**src/rtl/vc_arb_client.sv**
```systemverilog
// vc_arb_client: client side of a variable-priority arbitration chain.
//
// Each input port owns a one-entry holding register. Occupied entries are
// presented to an external arbitration chain as requests together with a
// one-hot priority vector. The chain returns a grant vector combinationally.
// The granted entry is forwarded downstream and freed when downstream accepts.
// Priority then rotates to the port just after the winner.
//
// Ports:
//   clk_i        clock; all state updates on the rising edge
//   reset_i      synchronous active-high reset
//   domain_i     security-domain label {L}; carries no functional logic
//   in_val_i     per-port message valid
//   in_rdy_o     per-port ready (entry empty)
//   in_msg_i     per-port messages, port i in bits [i*M +: M]
//   reqs_o       request vector to the arbitration chain (= occupied entries)
//   priority_o   one-hot highest-priority port for the chain
//   grants_i     grant vector returned by the chain
//   out_val_o    forwarded message valid
//   out_rdy_i    downstream accepts the forwarded message
//   out_msg_o    forwarded message (OR of granted entries)
//   out_grant_o  one-hot source port of out_msg_o
//   err_o        sticky protocol error (multi-hot or stray grant)

module vc_arb_client #(
  parameter int unsigned p_num_reqs  = 4,
  parameter int unsigned p_msg_nbits = 8
) (
  input  logic                              clk_i,
  input  logic                              reset_i,
  input  logic                              domain_i,

  input  logic [p_num_reqs-1:0]             in_val_i,
  output logic [p_num_reqs-1:0]             in_rdy_o,
  input  logic [p_num_reqs*p_msg_nbits-1:0] in_msg_i,

  output logic [p_num_reqs-1:0]             reqs_o,
  output logic [p_num_reqs-1:0]             priority_o,
  input  logic [p_num_reqs-1:0]             grants_i,

  output logic                              out_val_o,
  input  logic                              out_rdy_i,
  output logic [p_msg_nbits-1:0]            out_msg_o,
  output logic [p_num_reqs-1:0]             out_grant_o,

  output logic                              err_o
);

  localparam int unsigned N = p_num_reqs;
  localparam int unsigned M = p_msg_nbits;

  localparam logic [N-1:0] OneN  = N'(1);
  localparam logic [N-1:0] ZeroN = '0;

  // Domain is a static security label only; nothing in the datapath depends on it.
  logic unused_domain;
  assign unused_domain = domain_i;

  // ---------------------------------------------------------------------------
  // State
  // ---------------------------------------------------------------------------
  logic [N-1:0] full_q, full_d;
  logic [M-1:0] msg_q [N];
  logic [N-1:0] prio_q, prio_d;
  logic         err_q,  err_d;

  // ---------------------------------------------------------------------------
  // Combinational decode
  // ---------------------------------------------------------------------------
  logic [N-1:0] enq;
  logic [N-1:0] eg;
  logic         fire;
  logic         eg_onehot;
  logic         grant_multi;
  logic         grant_stray;

  // Readiness depends only on local state, so no path from out_rdy_i/grants_i.
  assign in_rdy_o = ~full_q;
  assign enq      = in_val_i & ~full_q;

  assign reqs_o     = full_q;
  assign priority_o = prio_q;

  // Grants to empty entries are ignored for forwarding but still flagged.
  assign eg          = grants_i & full_q;
  assign out_val_o   = |eg;
  assign out_grant_o = eg;
  assign fire        = out_val_o & out_rdy_i;

  // x & (x-1) clears the lowest set bit; zero result means at most one bit set.
  assign eg_onehot   = (eg != ZeroN) && ((eg & (eg - OneN)) == ZeroN);
  assign grant_multi = (grants_i & (grants_i - OneN)) != ZeroN;
  assign grant_stray = (grants_i & ~full_q) != ZeroN;

  // Masked OR; yields zero when nothing is granted.
  always_comb begin
    out_msg_o = '0;
    for (int unsigned i = 0; i < N; i++) begin
      if (eg[i]) begin
        out_msg_o = out_msg_o | msg_q[i];
      end
    end
  end

  // ---------------------------------------------------------------------------
  // Next state
  // ---------------------------------------------------------------------------
  always_comb begin
    full_d = full_q;
    prio_d = prio_q;
    err_d  = err_q;

    // Dequeue and enqueue never target the same port: eg is a subset of
    // full_q while enq is a subset of ~full_q.
    if (fire) begin
      full_d = full_d & ~eg;
    end
    full_d = full_d | enq;

    // Rotate the single winner up by one; a multi-hot fire leaves priority alone.
    if (fire && eg_onehot) begin
      prio_d = {eg[N-2:0], eg[N-1]};
    end

    if (grant_multi || grant_stray) begin
      err_d = 1'b1;
    end
  end

  always_ff @(posedge clk_i) begin
    if (reset_i) begin
      full_q <= '0;
      prio_q <= OneN;
      err_q  <= 1'b0;
    end else begin
      full_q <= full_d;
      prio_q <= prio_d;
      err_q  <= err_d;
    end
  end

  // Payload needs no reset: it is only observed while its full bit is set.
  always_ff @(posedge clk_i) begin
    for (int unsigned i = 0; i < N; i++) begin
      if (enq[i]) begin
        msg_q[i] <= in_msg_i[i*M +: M];
      end
    end
  end

  assign err_o = err_q;

endmodule
```
**config.mk**
```make
export PLATFORM = ihp-sg13g2
export DESIGN_NAME = vc_arb_client
export DESIGN_NICKNAME = d
export VERILOG_FILES = /design/src/rtl/vc_arb_client.sv
export SDC_FILE = /design/constraint.sdc
export NUM_CORES = 1
export LEC_CHECK = 0
export BUFFER_PORTS_ARGS = -buffer_cell sg13g2_buf_4
export CELL_PAD_IN_SITES_DETAIL_PLACEMENT = 0
export CELL_PAD_IN_SITES_GLOBAL_PLACEMENT = 2
export CORE_MARGIN = 30
export CORE_UTILIZATION = 34
export CTS_BUF_LIST = sg13g2_buf_16
export DETAILED_ROUTE_END_ITERATION = 8
export GPL_TIMING_DRIVEN = 0
export PLACE_DENSITY_LB_ADDON = 0.1
export SETUP_SLACK_MARGIN = 0.4
export SLEW_MARGIN = 30
export SYNTH_ARGS = -nofsm -noshare
export SYNTH_HDL_FRONTEND = slang
export SYNTH_SLANG_ARGS = --single-unit
```
**constraint.sdc**
```tcl
create_clock -name clk_i -period 1 [get_ports clk_i]
set_input_delay 0 -clock clk_i [delete_from_list [all_inputs] [get_ports clk_i]]
set_output_delay 0 -clock clk_i [all_outputs]
set_load 0.02 [all_outputs]
```
Yosys cells after proc, flatten, opt, wreduce, memory -nomap -nowiden --
Memory sizes are Yosys's and may differ from the RTL's. Index checks and enable logic that the tools add are counted.
Word-level totals: flip-flop bits (word level) 9, bits in writable memories 32, input bits 44, memories kept 1
Operators by class: add/subtract/negate cells 2, multiplexer cells 13, bitwise logic cells 13, reductions and logical operators 8
Memories:
- msg_q | words 4, bits a word 8, read ports 4, clocked after Yosys merged registers in 0, wr ports 4, RTL line 63 | logic [M-1:0] msg_q [N];
Operator list (number):
- 2-to-1 mux 8 bit | 4
- AND 4 bit | 6
- OR 8 bit | 3
- nonzero test 4 bit | 3
- 2-to-1 mux 1 bit | 8
- NOT 4 bit | 2
- subtractor 4 x 1 -> 4 bit, second input constant | 2
- logical NOT 4 bit | 1
- 2-to-1 mux 4 bit | 1
- OR 4 bit | 1
- OR reduction 4 bit | 1
- logical AND 1 bit | 2
- AND 1 bit | 1
- logical OR 1 bit | 1

Depth between registers and ports, before layout --
Gate-level depths: netlist (run 1).
word-level depth 8, gate-level depth with buffers 6

Worst setup path after synthesis (run 1) --
No wires, ideal clock.
kind flip-flop to flip-flop, from register full_q[3] (netlist: reqs_o[3]), to register prio_q[3] (netlist: priority_o[3]), arrival time 0.758 ns, required time 0.862 ns, path slack 0.104 ns, cell stages (with the launch flop) 5, path buffers 0, period minus slack after synthesis 0.896 ns, cells stage by stage dfrbpq_1 nand2_2 xnor2_1 mux2_1 a221oi_1
Between the ends: word-level cells in the longest chain between the ends 6, elaborated cells on any way between the ends 9
RTL lines:
- start: declaration | RTL line 62 | logic [N-1:0] full_q, full_d;
- start signal: assignment | RTL line 136 | full_q <= full_d;
- AND 4 bit (*) | RTL line 85 | assign eg = grants_i & full_q;
- subtractor 4 x 1 -> 4 bit | RTL line 91 | assign eg_onehot = (eg != ZeroN) && ((eg & (eg - OneN)) == ZeroN);
- AND 4 bit | RTL line 91
- logical NOT 4 bit | RTL line 91
- logical AND 1 bit | RTL line 91
- logical AND 1 bit (*) | RTL line 121 | if (fire && eg_onehot) begin
- end signal: assignment | RTL line 133 | prio_q <= OneN;
- end signal: assignment | RTL line 137 | prio_q <= prio_d;
- end: declaration | RTL line 64 | logic [N-1:0] prio_q, prio_d;
Every way passes the cells marked *; elsewhere a longest branch is shown, timed or not. A chain may end at the register's enable or synchronous reset.

Final worst setup path (run 1) --
from register full_q[1] (netlist: reqs_o[1]), to register prio_q[3] (netlist: priority_o[3])
Same word-level chain as after synthesis.

==> flow_summary.json, run 1 <==
{
  "synth-main-ff-cell": "dfrbpq_1",
  "final_cell_area_um2": 6260,
  "cts_buffer_depth": 2,
  "portBuffers": 67,
  "clock_latency_ns": 0.16,
  "status": "finished clean",
  "synth_cell_type_count": 29,
  "slew_headroom_pct": 92.69,
  "worst-setup-path-type": "flip-flop to flip-flop",
  "rr_startpoint": "reqs_o[1]$_SDFF_PP0_",
  "multi_input_area_um2": 1384,
  "endpoint": "priority_o[3]$_SDFFE_PP0P_",
  "worst_slew_pin_slew_ns": 0.1832,
  "seq_area_um2": 2016,
  "dp_cells": 285,
  "grt_pass1_vias": 1890,
  "syn_avg_cell_area_um2": 20.63,
  "cp.arrival_ns": 0.90,
  "dpl_worst_slack_ns": -0.1445,
  "end_kind": "flip-flop",
  "diodes": 0,
  "crit_start": "reqs_o[1]$_SDFF_PP0_",
  "synth.cell_area_um2": 3527,
  "drv_fanout": 0,
  "rrSetupSlack_ns": 0.12,
  "clk_pin_slew_ns": 0.02,
  "grt_max_degree": 9,
  "fp.dieArea_um2": 26200,
  "slew_violations": 0,
  "final_common_cell": "buf_4",
  "ir_worst_vdd_uv": 5854,
  "powerDensity_nw_per_um2": 837.3,
  "cts_root_buffer": "buf_16",
  "drcViolationCount": 0,
  "start_util_pct": 35.44,
  "tap_cells": 0,
  "fin_crit_ns": 0.8764,
  "globalRouteTotalUtil_pct": 5.076,
  "power_leakage_nw": 298.7,
  "fin_cells": 334,
  "gr-total-overflow": 0,
  "ys_seq_area_share_pct": 56.96,
  "initialDrtViolationCount": 75,
  "synth_warnings": 1,
  "cts_sinks": 41,
  "syn-instance-count": 171,
  "drt_first_pass_iters": 4,
  "critPathMaxFanout": 5,
  "area_delta_synth_final_pct": 77.47,
  "crit_required_ns": 1.02,
  "fillers": 506,
  "holdWs_ns": 0.02954,
  "fmax_mhz": 1141,
  "hpwl_um": 7145,
  "dpl_cell_area_um2": 4942,
  "numCtsBuffers": 9,
  "critPathLaunchType": "flip-flop",
  "final_cell_mix": "buf_4, tiehi, dfrbpq_1",
  "reg2regPathDepth": 5,
  "die_h_um": 161.9,
  "hp-class": "input port to flip-flop",
  "cts_htree_levels": 3,
  "finalPower_w": 0.005241,
  "hold_violations": 0,
  "setup_slack_ns": 0.1236,
  "vias": 1640,
  "cts_tree": "built",
  "drv_cap": 0,
  "routed_wl_um": 9500,
  "viasPerCell": 4.910,
  "drive_gt1_share_pct": 41.32,
  "r2r-end": "priority_o[3]$_SDFFE_PP0P_",
  "dieWidth_um": 161.9,
  "core_um2": 9954,
  "fin_crit_sh_pct": 87.64,
  "grt_first_pass_wirelength_um": 13910,
  "wl_per_cell_um": 28.44,
  "rsz0062_at_grt": "yes",
  "antenna_found_initial": 0,
  "globalplace.congestion": 0.5352,
  "ant_nets": 0,
  "finalSetupViolCount": 0,
  "fin_nets": 373,
  "fin_skew_ns": 0.004939,
  "rows": 26,
  "ys_seq_elements": 41,
  "io_pins": 70
}
## per-stage QoR
step | TNS (ns) | utilization (%)
finish | 0 | 62.89
global route | 0 | 62.89
CTS | 0 | 60.94
detailed placement | -0.2790 | 49.65
global placement | 0 | 49.14
floorplan | 0 | -
## registers in the layout (all words and copies together), names as in the netlist
signal / cells
msg_q: 32
priority_o: 4
reqs_o: 4
err_o: 1
## cell type report
type                            count  share of cell area (%)
Tie cell                           41                   4.754
Timing Repair Buffer              107                   29.86
Clock buffer                        9                   6.522
Inverter                           15                   1.594
Sequential cell                    41                   32.20
Multi-Input combinational cell    107                   22.12
Buffer                              7                   2.348
Clock inverter                      7                  0.6087
## critical path, stage by stage (launching register included)
cell and delay, ns:
dfrbpq_2 0.18, nand2_2 0.06, buf_2 0.11, nand3_1 0.11
or3_1 0.15, a221oi_1 0.14
## worst min path at each step
stage	from	endpoint	slack [ns]	depth (start not counted)
final	in_msg_i[23]	msg_q[2][7]$_DFFE_PP_	0.03	2
after floorplan	in_msg_i[0]	msg_q[0][0]$_DFFE_PP_	0.13	1
after CTS	in_msg_i[23]	msg_q[2][7]$_DFFE_PP_	0.01	2
after global routing	in_msg_i[3]	msg_q[0][3]$_DFFE_PP_	0.01	2
after detailed placement	reset_i	err_o$_SDFFE_PP0P_	0.14	2
after global placement	in_msg_i[9]	msg_q[1][1]$_DFFE_PP_	0.19	2
## where the power goes
group          total, W  switching [W]  internal [W]
Combinational  0.000843       0.000313      0.000530
Clock           0.00187       0.000544       0.00133
Sequential      0.00253      0.0000729       0.00245
Total           0.00524       0.000930       0.00431
## logic make-up (layout without fill, tap and decap cells)
logic type	after synthesis	after routing	share of synthesized area [%]
AOI/OAI and AO/OA	33	33	10.17
DFF	41	41	56.96
buffers and inverters	22	145	4.733
other	1	41	0.2058
xor gates and xnor gates	2	2	0.8232
and+or+nand+nor	39	39	10.14
muxes	33	33	16.98
## routing by layer
layer   wire length [µm]  vias to the layer above  global-route usage, %
Metal2              4780                      704                  11.57
Metal5                 0                        -                      0
Metal1                 -                      928                      -
Metal4                25                        0                      0
Metal3              4694                        8                  8.992
## timing repair
item / 4_1_cts / 5_1_grt
setup buffers: 30 / 2
hold buffers: 1 / 0
resized for setup: 41 / 27
hold endpoints to repair: 2 / 0
setup endpoints to repair: 54 / 62
pin swaps: 30 / 19
gates cloned: 0 / 0
## synth_stat cells, types with 2 or more instances
library cell / number / area (µm²)
nand2b_1: 2 / 18.14
nand2_1: 12 / 87.09
nor2_1: 4 / 29.03
a221oi_1: 5 / 72.58
o21ai_1: 2 / 18.14
nor2_2: 3 / 32.66
inv_2: 2 / 14.52
a21oi_1: 8 / 72.58
buf_2: 5 / 45.36
mux2_1: 33 / 598.8
dfrbpq_1: 41 / 2009
nor3_1: 4 / 36.29
nand3_1: 3 / 27.22
nand2_2: 3 / 32.66
a22oi_1: 18 / 195.3
inv_1: 12 / 65.32
xnor2_1: 2 / 29.03
Note: power is estimated with default switching activity, not from simulation.
==> run 2: changes to the inputs <==
- SETUP_SLACK_MARGIN: 0.4 -> 0.3
==> run 2 against run 1 <==
Compared with the run above: count of clock-buffer cells in the layout is the same; fmax is 5.6% lower; first-iteration DRC count fell by 16%; worst hold slack worse by 0.00082 ns; clock skew shrank 0.0038 ns; clock power barely moved; routed wire length is 0.31% higher; non-clock buffer count up 8; sequential power about the same; cell area increased by 1.5%.
==> flow_summary.json, run 2 (synthesis results as in run 1) <==
{
  "drt_first_pass_iters": 4,
  "clock_power_share_pct": 35.6,
  "antenna_found_initial": 0,
  "drcViolationCount": 0,
  "viasPerCell": 5.050,
  "power_leakage_nw": 296.0,
  "setup_slack_ns": 0.07135,
  "portBuffers": 67,
  "cts_root_buffer": "buf_16",
  "critPathMaxStageDelay_ns": 0.19,
  "path_delay_family": "buffers and inverters",
  "top_register": "msg_q",
  "start_util_pct": 35.44,
  "numCtsBuffers": 9,
  "globalplace.congestion": 0.5252,
  "fin_skew_ns": 0.001140,
  "area_delta_synth_final_pct": 80.09,
  "critPathMaxFanout": 2,
  "slew_violations": 0,
  "route.metal3.wl_um": 4479,
  "fp.dieArea_um2": 26200,
  "die_h_um": 161.9,
  "rows": 26,
  "drv_cap": 0,
  "wl_per_cell_um": 27.86,
  "fin_crit_ns": 0.9287,
  "crit_chain": "nand2_2, inv_4, buf_8, buf_1, buf_8, a22oi_1, nand2_2, buf_8",
  "finalSetupTns_ns": 0,
  "globalRouteTotalUtil_pct": 4.902,
  "cts_sinks": 41,
  "critPathLaunchType": "flip-flop",
  "diodes": 0,
  "cts_buffer_depth": 2,
  "finalSetupViolCount": 0,
  "powerDensity_nw_per_um2": 829.9,
  "clk_pin_slew_ns": 0.02,
  "crit_path_frequent_cell": "buf_8",
  "grt_pass1_vias": 1816,
  "switching_share_pct": 18.01,
  "cp.arrival_ns": 0.93,
  "vias": 1727,
  "dieWidth_um": 161.9,
  "crit_buf_inv": 5,
  "fin_crit_sh_pct": 92.87,
  "holdWs_ns": 0.02873,
  "dr_wl_metal4_um": 62,
  "end_kind": "primary output",
  "crit_required_ns": 1.00,
  "tap_cells": 0,
  "cts_tree": "built",
  "internal-power_w": 0.004322,
  "grt_first_pass_wirelength_um": 13460,
  "hold_violations": 0,
  "drt-metal2-wl_um": 4986,
  "cts_htree_levels": 3,
  "fin_nets": 381,
  "largest_register_ffs": 32,
  "hp-class": "input port to flip-flop",
  "seqPwrFrac_pct": 48.0,
  "ir_worst_vdd_uv": 9035,
  "clock_latency_ns": 0.16,
  "slew_headroom_pct": 92.33,
  "slowest_stage": "dfrbpq_2",
  "top_layer": "Metal4",
  "combPwrFrac_pct": 16.4,
  "final_common_cell": "buf_4",
  "fillers": 485,
  "gr-total-overflow": 0,
  "worst_slew_pin_slew_ns": 0.1923,
  "final_cell_mix": "buf_4, tiehi, dfrbpq_1",
  "routed_wl_um": 9529,
  "status": "finished clean",
  "hpwl_um": 7208,
  "grt_max_degree": 9,
  "worst-setup-path-type": "flip-flop to primary output",
  "initialDrtViolationCount": 63,
  "core_um2": 9954,
  "fmax_mhz": 1077,
  "p_sw_w": 0.0009497,
  "dpl_worst_slack_ns": -0.05414,
  "drive_gt1_share_pct": 39.47,
  "ant_nets": 0,
  "drv_fanout": 0,
  "io_pins": 70,
  "rsz0062_at_grt": "yes"
}
==> run 2: cell types whose count changed in the layout (fill, tap and decap cells not counted), sizes merged <==
cell / delta
buf: +8
==> run 2: through the flow <==
step | util (%) | instance area, µm² | total power, W | std cells
2_1_floorplan | - | 3856 | 0.002857 | 211
3_3_place_gp | 48.51 | 4828 | 0.003156 | 278
5_1_grt | 63.82 | 6352 | 0.005449 | 342
3_5_place_dp | 49.02 | 4879 | 0.003165 | 285
6_report | 63.82 | 6352 | 0.005272 | 342
4_1_cts | 59.35 | 5908 | 0.005194 | 329
==> run 2: final cells by class <==
cell class              count  area (µm²)  area share [%]
plain buffers               7       134.3           2.114
clock buffers               9       408.2           6.427
clock inverters             7       38.10          0.5998
inverters                  15       108.9           1.714
multi-input cells         107        1386           21.82
flip-flops and latches     41        2016           31.73
tie cells                  41       297.6           4.684
repair buffers            115        1963           30.91
==> run 2: timing repair <==
item / 4_1_cts / 5_1_grt
setup endpoints to repair: 52 / 55
setup buffers: 27 / 13
pin swaps: 24 / 22
hold buffers: 1 / 0
gates cloned: 0 / 0
endpoints found under the hold margin: 2 / 0
resized for setup: 39 / 42
==> run 2: path summary, 6_finish.rpt <==
kind	startpoint	endpoint	slack, ns	cells after the start
max reg2reg	reqs_o[0]$_SDFF_PP0_	priority_o[0]$_SDFFE_PP1P_	0.09	6
max	reqs_o[0]$_SDFF_PP0_	out_msg_o[1]	0.07	8
min	in_msg_i[2]	msg_q[0][2]$_DFFE_PP_	0.03	2
min reg2reg	priority_o[3]$_SDFFE_PP0P_	priority_o[3]$_SDFFE_PP0P_	0.31	2
==> run 2: power by group through the flow <==
stage	Combinational [W]	Sequential (W)	Clock, W
floorplan	0.000322	0.00254	0
global placement	0.000602	0.00255	0
detailed placement	0.000608	0.00256	0
CTS	0.000748	0.00253	0.00191
global route	0.000919	0.00255	0.00198
finish	0.000862	0.00253	0.00188
==> run 2: layer usage <==
metal   track usage, %  vias to the layer above
Metal1               -                      948
Metal2           11.36                      761
Metal3           8.539                       18
Metal4               0                        0
Metal5               0                        -
